This design was run with modified .lib files in place of the original ASAP7 PDK's. Gate delays, capacitances and power were changed (see the excerpt below), so these are not the results of the original ASAP7. The PDK's .lef, .gds and wire RC files are unchanged.

File: src/rtl/operand_packer_pkg.sv
// rtl/operand_packer_pkg.sv - shared sizing helpers and FSM state type for the operand packer
package operand_pkg;

    function automatic int slots(input int e);
        return 1 << e;
    endfunction

    // A single-slot frame still needs a one-bit slot counter.
    function automatic int cnt_w(input int e);
        return (e == 0) ? 1 : e;
    endfunction

    typedef enum logic {
        FILL = 1'b0,
        HOLD = 1'b1
    } state_t;

endpackage

File: src/rtl/operand_packer_if.sv
// rtl/operand_packer_if.sv - operand stream in, packed frame out
interface operand_packer_if
    import operand_pkg::*;
#(
    parameter int EXPONENT   = 4,
    parameter int DATA_WIDTH = 4
);
    localparam int N = slots(EXPONENT);

    logic                           s_valid;
    logic                           s_ready;
    logic [DATA_WIDTH-1:0]          s_data;
    logic                           s_last;
    logic                           m_valid;
    logic                           m_ready;
    logic [N-1:0][DATA_WIDTH-1:0]   m_vector;
    logic [EXPONENT:0]              m_count;

    modport master (
        output s_valid, s_data, s_last, m_ready,
        input  s_ready, m_valid, m_vector, m_count
    );

    modport slave (
        input  s_valid, s_data, s_last, m_ready,
        output s_ready, m_valid, m_vector, m_count
    );
endinterface

File: src/rtl/operand_packer.sv
// rtl/operand_packer.sv - packs 2**EXPONENT operands per frame, zero-padding short frames
module operand_packer
    import operand_pkg::*;
#(
    parameter int EXPONENT   = 4,
    parameter int DATA_WIDTH = 4
) (
    input  logic             clk,
    input  logic             rst_n,
    operand_packer_if.slave  bus
);
    localparam int N   = slots(EXPONENT);
    localparam int CW  = cnt_w(EXPONENT);
    localparam int MCW = EXPONENT + 1;

    typedef logic [N-1:0][DATA_WIDTH-1:0] vec_t;

    state_t          state;
    logic [CW-1:0]   cnt;
    vec_t            fill;
    vec_t            fill_next;
    logic            m_valid_q;
    vec_t            m_vector_q;
    logic [MCW-1:0]  m_count_q;
    logic [MCW-1:0]  count_out;
    logic            out_free;
    logic            beat;
    logic            completing;

    assign bus.s_ready  = (state == FILL);
    assign bus.m_valid  = m_valid_q;
    assign bus.m_vector = m_vector_q;
    assign bus.m_count  = m_count_q;

    always_comb begin
        out_free   = !m_valid_q || bus.m_ready;
        beat       = bus.s_valid && (state == FILL);
        completing = beat && ((cnt == CW'(N - 1)) || bus.s_last);
        count_out  = MCW'(cnt) + MCW'(1);
        fill_next  = fill;
        for (int i = 0; i < N; i++) begin
            if (CW'(i) == cnt) begin
                fill_next[i] = bus.s_data;
            end
        end
    end

    always_ff @(posedge clk or negedge rst_n) begin
        if (!rst_n) begin
            state      <= FILL;
            cnt        <= '0;
            fill       <= '0;
            m_valid_q  <= 1'b0;
            m_vector_q <= '0;
            m_count_q  <= '0;
        end else begin
            // Any frame load below overrides this drain in the same edge.
            if (m_valid_q && bus.m_ready) begin
                m_valid_q <= 1'b0;
            end
            case (state)
                FILL: begin
                    if (beat) begin
                        if (completing && out_free) begin
                            m_valid_q  <= 1'b1;
                            m_vector_q <= fill_next;
                            m_count_q  <= count_out;
                            fill       <= '0;
                            cnt        <= '0;
                        end else if (completing) begin
                            fill  <= fill_next;
                            state <= HOLD;
                        end else begin
                            fill <= fill_next;
                            cnt  <= cnt + CW'(1);
                        end
                    end
                end
                HOLD: begin
                    if (out_free) begin
                        m_valid_q  <= 1'b1;
                        m_vector_q <= fill;
                        m_count_q  <= count_out;
                        fill       <= '0;
                        cnt        <= '0;
                        state      <= FILL;
                    end
                end
                default: state <= FILL;
            endcase
        end
    end
endmodule

File: src/flat_wrapper.sv
// flat-port wrapper written by rule: the top's interface ports become plain ports
module operand_packer_flat import operand_pkg::*;
#(
    parameter int EXPONENT   = 4,
    parameter int DATA_WIDTH = 4
)
  (clk, rst_n, bus_s_valid, bus_s_data, bus_s_last, bus_m_ready, bus_s_ready, bus_m_valid, bus_m_vector, bus_m_count);
  operand_packer_if #(.EXPONENT(EXPONENT), .DATA_WIDTH(DATA_WIDTH)) bus_i ();
  input  logic clk;
  input  logic rst_n;
  input wire logic [$bits(bus_i.s_valid)-1:0] bus_s_valid;
  input wire logic [$bits(bus_i.s_data)-1:0] bus_s_data;
  input wire logic [$bits(bus_i.s_last)-1:0] bus_s_last;
  input wire logic [$bits(bus_i.m_ready)-1:0] bus_m_ready;
  output wire logic [$bits(bus_i.s_ready)-1:0] bus_s_ready;
  output wire logic [$bits(bus_i.m_valid)-1:0] bus_m_valid;
  output wire logic [$bits(bus_i.m_vector)-1:0] bus_m_vector;
  output wire logic [$bits(bus_i.m_count)-1:0] bus_m_count;
  assign bus_i.s_valid = bus_s_valid;
  assign bus_i.s_data = bus_s_data;
  assign bus_i.s_last = bus_s_last;
  assign bus_i.m_ready = bus_m_ready;
  assign bus_s_ready = bus_i.s_ready;
  assign bus_m_valid = bus_i.m_valid;
  assign bus_m_vector = bus_i.m_vector;
  assign bus_m_count = bus_i.m_count;
  operand_packer #(.EXPONENT(EXPONENT), .DATA_WIDTH(DATA_WIDTH)) u_core (.clk(clk), .rst_n(rst_n), .bus(bus_i));
endmodule
File: config.mk
export PLATFORM = asap7
export DESIGN_NAME = operand_packer_flat
export DESIGN_NICKNAME = d
export VERILOG_FILES = /design/src/rtl/operand_packer_pkg.sv /design/src/rtl/operand_packer_if.sv /design/src/rtl/operand_packer.sv /design/src/flat_wrapper.sv
export SDC_FILE = /design/constraint.sdc
export NUM_CORES = 1
export LEC_CHECK = 0
export ABC_AREA = 1
export BC_NLDM_LIB_FILES = /design/modified/asap7sc7p5t_AO_RVT_FF_nldm_211120.lib /design/modified/asap7sc7p5t_INVBUF_RVT_FF_nldm_220122.lib /design/modified/asap7sc7p5t_OA_RVT_FF_nldm_211120.lib /design/modified/asap7sc7p5t_SIMPLE_RVT_FF_nldm_211120.lib /design/modified/asap7sc7p5t_SEQ_RVT_FF_nldm_220123.lib
export BUFFER_PORTS_ARGS = -buffer_cell BUFx4_ASAP7_75t_R
export CORE_AREA = 1.2 1.2 15.5 15.7
export CORNER = BC
export CTS_CLUSTER_DIAMETER = 8
export DETAILED_ROUTE_END_ITERATION = 8
export DIE_AREA = 0 0 16.7 16.9
export PLACE_DENSITY = 0.83
export RECOVER_POWER = 100
export SLEW_MARGIN = 20
export SYNTH_ARGS = -nofsm -noshare
export SYNTH_HDL_FRONTEND = slang
export SYNTH_SLANG_ARGS = --single-unit
File: constraint.sdc
# times in ps, capacitances in fF
create_clock -name clk -period 205 [get_ports clk]
set_input_delay 41 -clock clk [delete_from_list [all_inputs] [get_ports clk]]
set_output_delay 41 -clock clk [all_outputs]
set_load 2 [all_outputs]
File: asap7_excerpts/config.mk
# Some lines of asap7/config.mk
# A value set with ?= is a default, which the design's own settings replace.
export DONT_USE_CELLS          = *x1p*_ASAP7* *xp*_ASAP7*
export DONT_USE_CELLS          += SDF* ICG*
export IO_PLACER_H             ?= M4
export IO_PLACER_V             ?= M5
export PLACE_DENSITY ?= 0.60
export MIN_ROUTING_LAYER       ?= M2
export MIN_CLK_ROUTING_LAYER   ?= M4
export MAX_ROUTING_LAYER       ?= M7
File: asap7_excerpts/tech.lef
# Some lines of asap7/lef/asap7_tech_1x_201209.lef
LAYER M2
  TYPE ROUTING ;
  DIRECTION HORIZONTAL ;
  WIDTH 0.018 ;
  PITCH 0.045 0.036 ;
END M2
LAYER M3
  TYPE ROUTING ;
  DIRECTION VERTICAL ;
  PITCH 0.036 ;
  WIDTH 0.018 ;
END M3
LAYER M4
  TYPE ROUTING ;
  DIRECTION HORIZONTAL ;
  PITCH 0.048 ;
  WIDTH 0.024 ;
END M4
LAYER M5
  TYPE ROUTING ;
  DIRECTION VERTICAL ;
  PITCH 0.048 ;
  WIDTH 0.024 ;
END M5
LAYER M6
  TYPE ROUTING ;
  DIRECTION HORIZONTAL ;
  PITCH 0.064 ;
  WIDTH 0.032 ;
END M6
LAYER M7
  TYPE ROUTING ;
  DIRECTION VERTICAL ;
  PITCH 0.064 ;
  WIDTH 0.032 ;
  TYPE ROUTING ;
  DIRECTION VERTICAL ;
END M7
# Some lines of asap7/lef/asap7sc7p5t_28_R_1x_220121a.lef
SITE asap7sc7p5t
  CLASS CORE ;
  SIZE 0.054 BY 0.270 ;
END asap7sc7p5t
File: asap7_excerpts/setRC.tcl
# Some lines of asap7/setRC.tcl
# Resistance in kohm and capacitance in fF, per um of wire. Final timing uses extracted values instead.
set_layer_rc -layer M2 -resistance 4.62311E-02 -capacitance 1.84542E-01
set_layer_rc -layer M3 -resistance 3.63251E-02 -capacitance 1.53955E-01
set_layer_rc -layer M4 -resistance 2.03083E-02 -capacitance 1.89434E-01
set_layer_rc -layer M5 -resistance 1.93005E-02 -capacitance 1.71593E-01
set_layer_rc -layer M6 -resistance 1.18619E-02 -capacitance 1.76146E-01
set_layer_rc -layer M7 -resistance 1.25311E-02 -capacitance 1.47030E-01
set_wire_rc -signal -resistance 3.23151E-02 -capacitance 1.73323E-01
set_wire_rc -clock -resistance 5.13971E-02 -capacitance 1.44549E-01
File: asap7_excerpts/modified/cells.lib
/* modified .lib (not the original values) */
/* An excerpt, not the whole library; the values are the modified ones that the flow read. It holds,
   for a selection of cell families, the type with the most total area after synthesis. It also
   covers part of the worst setup path after synthesis. Some of that path's arcs have their delay
   table, with only the index points near the path's slews and loads. The other tables are samples,
   cut to their first index points. All files have the units and conditions of the first. Other
   cells, attributes and tables are omitted. */
/* /design/modified/asap7sc7p5t_AO_RVT_FF_nldm_211120.lib (modified) */
library (asap7sc7p5t_AO_RVT_FF_nldm_211120) {
  delay_model : table_lookup;
  capacitive_load_unit (1,ff);
  leakage_power_unit : "1pW";
  time_unit : "1ps";
  voltage_unit : "1V";
  nom_voltage : 0.77;
  lu_table_template (delay_template_7x7_x1) {
    variable_1 : input_net_transition;
    variable_2 : total_output_net_capacitance;
  }
  cell (AOI21x1_ASAP7_75t_R) {
    area : 0.11664;
    leakage_power () {
      value : 55.7469;
    }
    pin (Y) {
      direction : output;
      function : "(!A1 * !B) + (!A2 * !B)";
      timing () {
        related_pin : "A1";
        timing_sense : negative_unate;
        timing_type : combinational;
        cell_rise (delay_template_7x7_x1) {
          index_1 ("5, 10");
          index_2 ("0.36, 0.72, 1.44");
          values ( \
            "6.62464, 7.77485, 9.96641", \
            "7.66827, 8.94696, 11.1765" \
          );
        }
      }
      timing () {
        related_pin : "A2";
        timing_sense : negative_unate;
        timing_type : combinational;
        cell_rise (delay_template_7x7_x1) {
          index_1 ("20, 40");
          index_2 ("2.88, 5.76");
          values ( \
            "18.6068, 26.7987", \
            "22.7334, 31.8831" \
          );
        }
      }
    }
    pin (A1) {
      direction : input;
      capacitance : 0.905047;
    }
    pin (A2) {
      direction : input;
      capacitance : 0.795532;
    }
    pin (B) {
      direction : input;
      capacitance : 0.906383;
    }
  }
}
/* /design/modified/asap7sc7p5t_INVBUF_RVT_FF_nldm_220122.lib (modified) */
library (asap7sc7p5t_INVBUF_RVT_FF_nldm_211120) {
  lu_table_template (delay_template_7x7_x1) {
    variable_1 : input_net_transition;
    variable_2 : total_output_net_capacitance;
  }
  cell (BUFx12f_ASAP7_75t_R) {
    area : 0.26244;
    pin (Y) {
      direction : output;
      function : "A";
      timing () {
        related_pin : "A";
        timing_sense : positive_unate;
        timing_type : combinational;
        cell_fall (delay_template_7x7_x1) {
          index_1 ("10, 20, 40");
          index_2 ("5.76, 11.52");
          values ( \
            "13.9933, 15.759", \
            "17.0333, 18.8127", \
            "21.4365, 23.3071" \
          );
        }
      }
    }
    pin (A) {
      direction : input;
      capacitance : 2.54971;
    }
  }
  cell (BUFx3_ASAP7_75t_R) {
    area : 0.08748;
    leakage_power () {
      value : 91.3255;
    }
    pin (Y) {
      direction : output;
      function : "A";
    }
    pin (A) {
      direction : input;
      capacitance : 0.679643;
    }
  }
  cell (INVx1_ASAP7_75t_R) {
    area : 0.04374;
    leakage_power () {
      value : 27.0714;
    }
    pin (Y) {
      direction : output;
      function : "!A";
      timing () {
        related_pin : "A";
        timing_sense : negative_unate;
        timing_type : combinational;
        cell_rise (delay_template_7x7_x1) {
          index_1 ("5, 10");
          index_2 ("0.72, 1.44");
          values ( \
            "5.66287, 7.81609", \
            "7.27438, 9.64965" \
          );
        }
      }
    }
    pin (A) {
      direction : input;
      capacitance : 0.471764;
    }
  }
}
/* /design/modified/asap7sc7p5t_OA_RVT_FF_nldm_211120.lib (modified) */
library (asap7sc7p5t_OA_RVT_FF_nldm_211120) {
  lu_table_template (delay_template_7x7_x1) {
    variable_1 : input_net_transition;
    variable_2 : total_output_net_capacitance;
  }
  cell (OAI22x1_ASAP7_75t_R) {
    area : 0.1458;
    leakage_power () {
      value : 120.078;
    }
    pin (Y) {
      direction : output;
      function : "(!A1 * !A2) + (!B1 * !B2)";
      timing () {
        related_pin : "A1";
        timing_sense : negative_unate;
        timing_type : combinational;
        cell_rise (delay_template_7x7_x1) {
          index_1 ("5, 10, 20");
          index_2 ("0.72, 1.44, 2.88");
          values ( \
            "9.34251, 11.8389, 16.6527", \
            "10.7222, 13.2112, 18.084", \
            "12.7416, 15.6838, 20.9467" \
          );
        }
      }
    }
    pin (A1) {
      direction : input;
      capacitance : 0.970088;
    }
    pin (A2) {
      direction : input;
      capacitance : 1.0815;
    }
    pin (B1) {
      direction : input;
      capacitance : 0.894556;
    }
    pin (B2) {
      direction : input;
      capacitance : 1.0119;
    }
  }
}
/* /design/modified/asap7sc7p5t_SIMPLE_RVT_FF_nldm_211120.lib (modified) */
library (asap7sc7p5t_SIMPLE_RVT_FF_nldm_250407) {
  lu_table_template (delay_template_7x7) {
    variable_1 : input_net_transition;
    variable_2 : total_output_net_capacitance;
  }
  power_lut_template (power_template_7x7) {
    variable_1 : input_transition_time;
    variable_2 : total_output_net_capacitance;
  }
  cell (AND2x2_ASAP7_75t_R) {
    area : 0.08748;
    cell_leakage_power : 43.867;
    leakage_power () {
      value : 43.867;
    }
    pin (Y) {
      direction : output;
      function : "(A * B)";
      timing () {
        related_pin : "A";
        timing_sense : positive_unate;
        timing_type : combinational;
        cell_rise (delay_template_7x7) {
          index_1 ("5, 10");
          index_2 ("1.44, 2.88");
          values ( \
            "14.8064, 17.3417", \
            "15.7947, 18.3276" \
          );
        }
      }
    }
    pin (A) {
      direction : input;
      capacitance : 0.424145;
    }
    pin (B) {
      direction : input;
      capacitance : 0.432758;
    }
  }
  cell (NAND2x1_ASAP7_75t_R) {
    area : 0.08748;
    cell_leakage_power : 47.4648;
    leakage_power () {
      value : 47.4648;
    }
    pin (Y) {
      direction : output;
      function : "(!A) + (!B)";
      timing () {
        related_pin : "B";
        timing_sense : negative_unate;
        timing_type : combinational;
        cell_rise (delay_template_7x7) {
          index_1 ("5, 10, 20");
          index_2 ("0.72, 1.44, 2.88, 5.76");
          values ( \
            "6.4165, 8.56145, 12.6455, 20.5615", \
            "8.03799, 10.2139, 14.3069, 22.2784", \
            "10.3476, 13.2252, 17.7827, 25.769" \
          );
        }
      }
      internal_power () {
        related_pin : "B";
        rise_power (power_template_7x7) {
          index_1 ("5, 10, 20");
          index_2 ("0.72, 1.44");
          values ( \
            "0.300431, 0.328468", \
            "0.274011, 0.298336", \
            "0.26467, 0.279222" \
          );
        }
      }
    }
    pin (A) {
      direction : input;
      capacitance : 0.841604;
    }
    pin (B) {
      direction : input;
      capacitance : 0.842829;
    }
  }
  cell (NOR2x1_ASAP7_75t_R) {
    area : 0.08748;
    cell_leakage_power : 43.5793;
    leakage_power () {
      value : 43.5793;
    }
    pin (Y) {
      direction : output;
      function : "(!A * !B)";
      timing () {
        related_pin : "B";
        timing_sense : negative_unate;
        timing_type : combinational;
        cell_fall (delay_template_7x7) {
          index_1 ("20, 40");
          index_2 ("0.72, 1.44, 2.88, 5.76");
          values ( \
            "9.1627, 11.8836, 16.2347, 23.4118", \
            "11.5608, 15.0976, 20.8077, 29.6963" \
          );
        }
      }
      internal_power () {
        related_pin : "B";
        rise_power (power_template_7x7) {
          index_1 ("5, 10, 20");
          index_2 ("0.72, 1.44, 2.88");
          values ( \
            "0.728471, 0.745306, 0.758846", \
            "0.709754, 0.723715, 0.742114", \
            "0.706446, 0.71353, 0.725264" \
          );
        }
      }
    }
    pin (A) {
      direction : input;
      capacitance : 0.795291;
    }
    pin (B) {
      direction : input;
      capacitance : 0.806059;
    }
  }
  cell (OR2x2_ASAP7_75t_R) {
    area : 0.08748;
    cell_leakage_power : 61.9434;
    leakage_power () {
      value : 61.9434;
    }
    pin (Y) {
      direction : output;
      function : "(A) + (B)";
      timing () {
        related_pin : "A";
        timing_sense : positive_unate;
        timing_type : combinational;
        cell_rise (delay_template_7x7) {
          index_1 ("5, 10, 20");
          index_2 ("1.44, 2.88");
          values ( \
            "13.7124, 15.9734", \
            "15.2106, 17.4659", \
            "18.0345, 20.2896" \
          );
        }
      }
    }
    pin (A) {
      direction : input;
      capacitance : 0.510966;
    }
    pin (B) {
      direction : input;
      capacitance : 0.509117;
    }
  }
  cell (TIEHIx1_ASAP7_75t_R) {
    area : 0.04374;
    cell_leakage_power : 0.657283;
    leakage_power () {
      value : 0.657283;
    }
    pin (H) {
      direction : output;
      function : "1";
    }
  }
  cell (XOR2x2_ASAP7_75t_R) {
    area : 0.16038;
    cell_leakage_power : 119.867;
    leakage_power () {
      value : 119.867;
    }
    pin (Y) {
      direction : output;
      function : "(A * !B) + (!A * B)";
      timing () {
        related_pin : "A";
        timing_sense : non_unate;
        timing_type : combinational;
        cell_rise (delay_template_7x7) {
          index_1 ("5, 10");
          index_2 ("1.44, 2.88");
          values ( \
            "23.9403, 26.6197", \
            "25.461, 28.1447" \
          );
        }
      }
    }
    pin (A) {
      direction : input;
      capacitance : 0.707036;
    }
    pin (B) {
      direction : input;
      capacitance : 0.768035;
    }
  }
}
/* /design/modified/asap7sc7p5t_SEQ_RVT_FF_nldm_220123.lib (modified) */
library (asap7sc7p5t_SEQ_RVT_FF_nldm_220123) {
  lu_table_template (delay_template_7x7) {
    variable_1 : input_net_transition;
    variable_2 : total_output_net_capacitance;
  }
  power_lut_template (passive_power_template_7x1) {
    variable_1 : input_transition_time;
  }
  cell (DFFASRHQNx1_ASAP7_75t_R) {
    area : 0.37908;
    leakage_power () {
      value : 135.376;
    }
    pin (QN) {
      direction : output;
      function : "IQN";
      timing () {
        related_pin : "CLK";
        timing_sense : non_unate;
        timing_type : rising_edge;
        cell_rise (delay_template_7x7) {
          index_1 ("5, 10");
          index_2 ("2.88, 5.76");
          values ( \
            "51.399, 62.1416", \
            "53.0951, 63.8354" \
          );
        }
      }
    }
    pin (CLK) {
      direction : input;
      capacitance : 0.422648;
      internal_power () {
        when : "(!D * !RESETN * !SETN * !QN)";
        rise_power (passive_power_template_7x1) {
          index_1 ("5, 10, 20");
          values ( \
            "0.26091, 0.257135, 0.253478" \
          );
        }
      }
    }
    pin (D) {
      direction : input;
      capacitance : 0.52368;
    }
    pin (RESETN) {
      direction : input;
      capacitance : 0.674444;
    }
    pin (SETN) {
      direction : input;
      capacitance : 0.978146;
    }
    ff (IQN,IQNN) {
      clear : "!SETN";
      clocked_on : "CLK";
      next_state : "!D";
      preset : "!RESETN";
    }
  }
}
(results with the modified .lib)
* Word-level counts from Yosys, hierarchy flattened
Index checks and enable logic that the tools add are counted.
** Word-level totals
- Register bits :: 139
- Input port bits :: 9
- Output and inout port bits :: 71
- Word-level logic and storage cells :: 113
** Cells by class
- Add/subtract/negate cells :: 2
- Equality and inequality tests :: 20
- Muxes and demuxes :: 43
- Bitwise gates (word level) :: 1
- Reduce and logical (&&, ||, !) cells :: 11
** Operators by type and width (count)
- $mux 64 :: 6
- $pmux 64 s2 :: 2
- $mux 4 :: 20
- $eq 4x4->1 const A :: 8
- $eq 3x4->1 const A :: 4
- $mux 5 :: 3
- $pmux 5 s2 :: 1
- $eq 2x4->1 const A :: 2
- $mux 1 :: 8
- $pmux 4 s2 :: 1
- $reduce_and 3->1 :: 2
- $add 4x1->5 const B :: 1
- $add 4x1->4 const B :: 1
- $eq 1x4->1 const A :: 1
- $eq 4x4->1 const B :: 1
- $logic_and 1x1->1 :: 4
- $logic_not 4->1 :: 1
- $ne 2x1->1 const B :: 2
- $pmux 1 s2 :: 2
- $ne 3x3->1 const B :: 1
- $logic_or 1x1->1 :: 2
- $ne 2x2->1 const B :: 1
- $reduce_and 2->1 :: 1
- $logic_not 1->1 :: 1
- $not 1->1 :: 1

* Depth between registers and ports, before layout
- Depth after elaboration :: 7
- Mapped depth :: 10

* Worst setup path after synthesis
No wires, ideal clock.
- Kind :: register -> register
- Start point :: reg u_core.cnt[2]
- End point :: reg u_core.m_vector_q, in the netlist u_core.bus.m_vector[15]
- Setup time :: 16.8 ps
- Arrival time :: 182.0 ps
- Setup slack :: 6.2 ps
- Cell stages (with the launch flop) :: 9
- Path buffers :: 2
- Cell sequence :: DFFASRHQNx1 NOR2x1 AOI21x1 NOR2x1 NAND2x1 NAND2x2 BUFx6f BUFx12f AOI21x1
** Between the ends
- Word-level cells in the longest chain between the ends :: 6
** Ends and longest elaborated chain
- from (decl) :: RTL line operand_packer.sv:19 : logic [CW-1:0] cnt;
- from (signal assigned) :: RTL line operand_packer.sv:75 : cnt <= cnt + CW'(1);
- $eq 4x4->1 :: RTL line operand_packer.sv:38 : completing = beat && ((cnt == CW'(N - 1)) || bus.s_last);
- $logic_or 1x1->1 :: RTL line operand_packer.sv:38
- $logic_and 1x1->1 :: RTL line operand_packer.sv:38
- $logic_and 1x1->1 :: RTL line operand_packer.sv:64 : if (completing && out_free) begin
- $ne 2x1->1 (no line)
- $reduce_and 3->1 (no line)
- to (signal assigned) :: RTL line operand_packer.sv:66 : m_vector_q <= fill_next;
- to (signal assigned) :: RTL line operand_packer.sv:82 : m_vector_q <= fill;
- to (decl) :: RTL line operand_packer.sv:23 : vec_t m_vector_q;
Several ways; a longest one is shown, not always the timed one. The select of a mux whose other input is x is not followed.
A chain may end at the register's enable or synchronous reset.

* Worst setup path in the final report
- Start point :: reg u_core.cnt[1]
- End point :: reg u_core.m_vector_q, in the netlist u_core.bus.m_vector[12]
The elaborated chain is that of the path after synthesis.

* Cells and area after synthesis, for the excerpt's cell types
** Instances and area
- DFFASRHQNx1 :: count 139, area of all instances 52.692 um^2
- NAND2x1 :: count 246, area of all instances 21.520 um^2
- NOR2x1 :: count 148, area of all instances 12.947 um^2
- AOI21x1 :: count 67, area of all instances 7.815 um^2
- OAI22x1 :: count 40, area of all instances 5.832 um^2
- INVx1 :: count 96, area of all instances 4.199 um^2
- BUFx3 :: count 23, area of all instances 2.012 um^2
- OR2x2 :: count 21, area of all instances 1.837 um^2
- BUFx12f :: count 2, area of all instances 0.525 um^2
- AND2x2 :: count 4, area of all instances 0.350 um^2
- XOR2x2 :: count 2, area of all instances 0.321 um^2
- TIEHIx1 :: count 1, area of all instances 0.044 um^2
- other types (10) :: count 109, area of all instances 12.306 um^2
- total :: count 898, area of all instances 122.399 um^2

* Cell delays on the worst setup path before layout
No wires, ideal clock.
** Start of the path
- Kind :: register -> register
- Clock arrival at the launching flip-flop :: 0.0 ps
** Arcs
- DFFASRHQNx1 :: pins CLK -> QN, edge in and out rise -> rise, input transition 0.0 ps, load capacitance 3.66 fF, arc delay 52.6 ps, output arrival 52.6 ps
- NOR2x1 :: pins B -> Y, edge in and out rise -> fall, input transition 35.4 ps, load capacitance 4.08 fF, arc delay 23.3 ps, output arrival 75.9 ps
- AOI21x1 :: pins A2 -> Y, edge in and out fall -> rise, input transition 29.6 ps, load capacitance 3.22 fF, arc delay 21.6 ps, output arrival 97.5 ps
- NOR2x1 :: pins B -> Y, edge in and out rise -> fall, input transition 29.7 ps, load capacitance 0.84 fF, arc delay 10.9 ps, output arrival 108.4 ps
- NAND2x1 :: pins B -> Y, edge in and out fall -> rise, input transition 13.8 ps, load capacitance 2.57 fF, arc delay 14.7 ps, output arrival 123.1 ps
- NAND2x2 :: pins B -> Y, edge in and out rise -> fall, input transition 22.4 ps, load capacitance 5.38 fF, arc delay 14.3 ps, output arrival 137.4 ps
- BUFx6f :: pins A -> Y, edge in and out fall -> fall, input transition 18.9 ps, load capacitance 11.53 fF, arc delay 20.7 ps, output arrival 158.1 ps
- BUFx12f :: pins A -> Y, edge in and out fall -> fall, input transition 13.6 ps, load capacitance 9.05 fF, arc delay 16.1 ps, output arrival 174.2 ps
- AOI21x1 :: pins A1 -> Y, edge in and out fall -> rise, input transition 8.3 ps, load capacitance 0.52 fF, arc delay 7.9 ps, output arrival 182.0 ps
** End of the path
- Arrival time :: 182.0 ps
- Required time :: 188.2 ps
- Setup slack :: 6.2 ps

(results with the modified .lib)
==> impl_metrics.json <==
{
  "core_area_um2": 204,
  "grt_pass1_vias": 7641,
  "crit_path_start_kind": "register",
  "viasPerCell": 6.58,
  "synthArstFlopShare": 1.00,
  "cts_htree_levels": 4,
  "drt_iter0_markers": 122,
  "fin_ws_ps": -4.62,
  "yosys.area.top_type_share": 0.430,
  "maxCapViolCount": 0,
  "nFillCells": 1045,
  "max_slew_margin": 0.558,
  "routed-wl-m3_um": 1130,
  "wl_um": 2270,
  "grt_usage": 0.101,
  "initial_utilization": 0.600,
  "dr.pass1.iters": 4,
  "yosys.area.top_type": "DFFASRHQNx1",
  "drive_gt1_frac": 0.186,
  "hpwl_um": 1580,
  "multi_input_area_um2": 61.8,
  "finalHoldViolCount": 0,
  "power_density_nw_per_um2": 26300,
  "cts_buffers": 17,
  "tightest_slew_ps": 141,
  "cts_root_buffer": "BUFx4",
  "m2_length_um": 850,
  "cts.sinks": 139,
  "syn_area_per_cell_um2": 0.136,
  "globalplace.congestion": 0.568,
  "dp.cells": 1215,
  "post-route-cell-area_um2": 147,
  "ys_ff_latch": 139,
  "power.leakage_nw": 54.3,
  "hold_class": "in2reg",
  "status": "complete, but fails checks",
  "timing.final.crit_period_ps": 210,
  "yosysSeqAreaShare": 0.430,
  "violations": "setup timing",
  "end_kind": "register",
  "synth_common_cells": "NAND2x1, NOR2x1, DFFASRHQNx1",
  "ios": 80,
  "synth_cells": 898,
  "syn_area_um2": 122,
  "antenna_cells": 0,
  "overflow": 0,
  "fmax_mhz": 4770,
  "syn_to_final_growth_pct": 20.3,
  "rsz0062_at_grt": "yes",
  "synth_flop_cell": "DFFASRHQNx1",
  "die_w_um": 16.7,
  "drv_slew": 0,
  "wl_m4_um": 251,
  "nets": 1156,
  "cp_max_fo": 25,
  "yosysMostFrequentCell": "NAND2x1",
  "skew_ps": 3.84,
  "setup_viol": 11,
  "yosys_warnings": 1,
  "grt_max_degree": 48,
  "clk_latency_ps": 62,
  "final-seq-area_um2": 52.7,
  "io_buffers": 79,
  "path_clk_slew_ps": 11,
  "ant_nets": 0,
  "dieArea_um2": 282,
  "drc": 0,
  "die_y_um": 16.9,
  "final_cells": 1266,
  "ys_types": 22,
  "grt_pass1_wl_um": 3760,
  "wl_per_cell_um": 1.80,
  "clk_path_buf_depth": 2,
  "place_area_um2": 140,
  "via_count": 8325,
  "ir_drop_uv": 7120,
  "num_rows": 53,
  "cts_tree": "done",
  "synthTopCellsByArea": "DFFASRHQNx1, NAND2x1, NOR2x1, AOI21x1, OAI22x1",
  "critical_path_required_ps": 250,
  "critical_path_class": "reg2reg",
  "fin_crit_sh": 1.02,
  "cp.arrival_ps": 254
}
==> path summary, 6_finish.rpt <==
kind	from	endpoint	slack, ps	depth (start not counted)
setup reg to reg	u_core.cnt[1]	u_core.bus.m_vector[12]	-5	9
max in group asynchronous	rst_n	u_core.fill[5]	85	4
hold / removal	bus_s_data[3]	u_core.fill[63]	12	3
setup / recovery	u_core.cnt[1]	u_core.bus.m_vector[12]	-5	9
hold reg to reg	u_core.bus.m_count[0]	u_core.bus.m_count[0]	43	1
min in group asynchronous	rst_n	u_core.bus.m_vector[22]	20	3
==> state kept, by name (all words and copies together), names as in the netlist <==
signal / cells
u_core.bus.m_valid: 1
u_core.fill: 64
u_core.bus.m_vector: 64
u_core.bus.m_count: 5
u_core.state: 1
u_core.cnt: 4
==> metal layers <==
metal,up-vias,global-route usage,share of wire
M1,3174,-,-
M6,0,0,0
M7,-,0,0
M4,55,0.0238,0.11
M3,535,0.200,0.50
M2,4561,0.249,0.37
M5,0,0.0220,0.018
==> through the flow <==
step,total power [mW],util,TNS [ps],worst slack [ps],hold WS (ps)
final,3.87,0.722,-22.2,-4.62,12.1
after global routing,4.03,0.722,-210,-10.4,9.99
after CTS,3.85,0.714,-0.257,-0.257,2.63
after detailed placement,2.83,0.686,-0.603,-0.365,41.2
after global placement,2.81,0.686,0,1.81,42.0
after floorplan,2.34,-,0,6.20,22.2
==> cell usage in the layout, fill, tap and decap left out, types with 24 or more instances in the layout <==
master and n:
BUFx4 80, BUFx3 36, NAND2x1 238, AOI211x1 24, INVx1 93, AO21x1 40
AOI21x1 67, DFFASRHQNx1 139, TIEHIx1 139, NOR2x1 145, OAI22x1 40
==> where the power goes <==
part	switching (mW)	total, mW	internal (mW)
registers	0.167	1.14	0.971
clock network	0.361	0.997	0.636
logic	0.913	1.74	0.827
total	1.44	3.87	2.43
==> logic make-up after synthesis <==
family | count (synthesis) | share of synthesized area
simple gates | 427 | 0.309
compound gates | 185 | 0.188
buf+inv | 144 | 0.0697
flops | 139 | 0.430
xor+xnor | 2 | 0.00262
other cells | 1 | 0.000357
==> layout make-up <==
cell class | instances | area share
clock buffers | 24 | 0.0298
clock inverters | 8 | 0.00317
inverters | 98 | 0.0301
multi-input cells | 614 | 0.420
flip-flops and latches | 139 | 0.358
well taps | 106 | 0.0210
tie cells | 139 | 0.0413
repair buffers | 138 | 0.0973
==> critical path: stages (launching register included) <==
cell and delay, ps:
DFFASRHQNx1 47, BUFx3 19, NOR2x2 11, AOI21x1 16, NOR2x1 14, NAND2x2 10
NAND2x2 19, BUFx10 25, NOR2x1 12, AOI21x1 11
==> timing repair <==
action	CTS	global route
hold buffers	1	1
pin swaps	0	4
setup endpoints to repair	25	93
setup buffers	5	10
endpoints found under the hold margin	43	1
gates cloned	2	0
gates resized for setup	7	22
(Power assumes the default switching activity.)
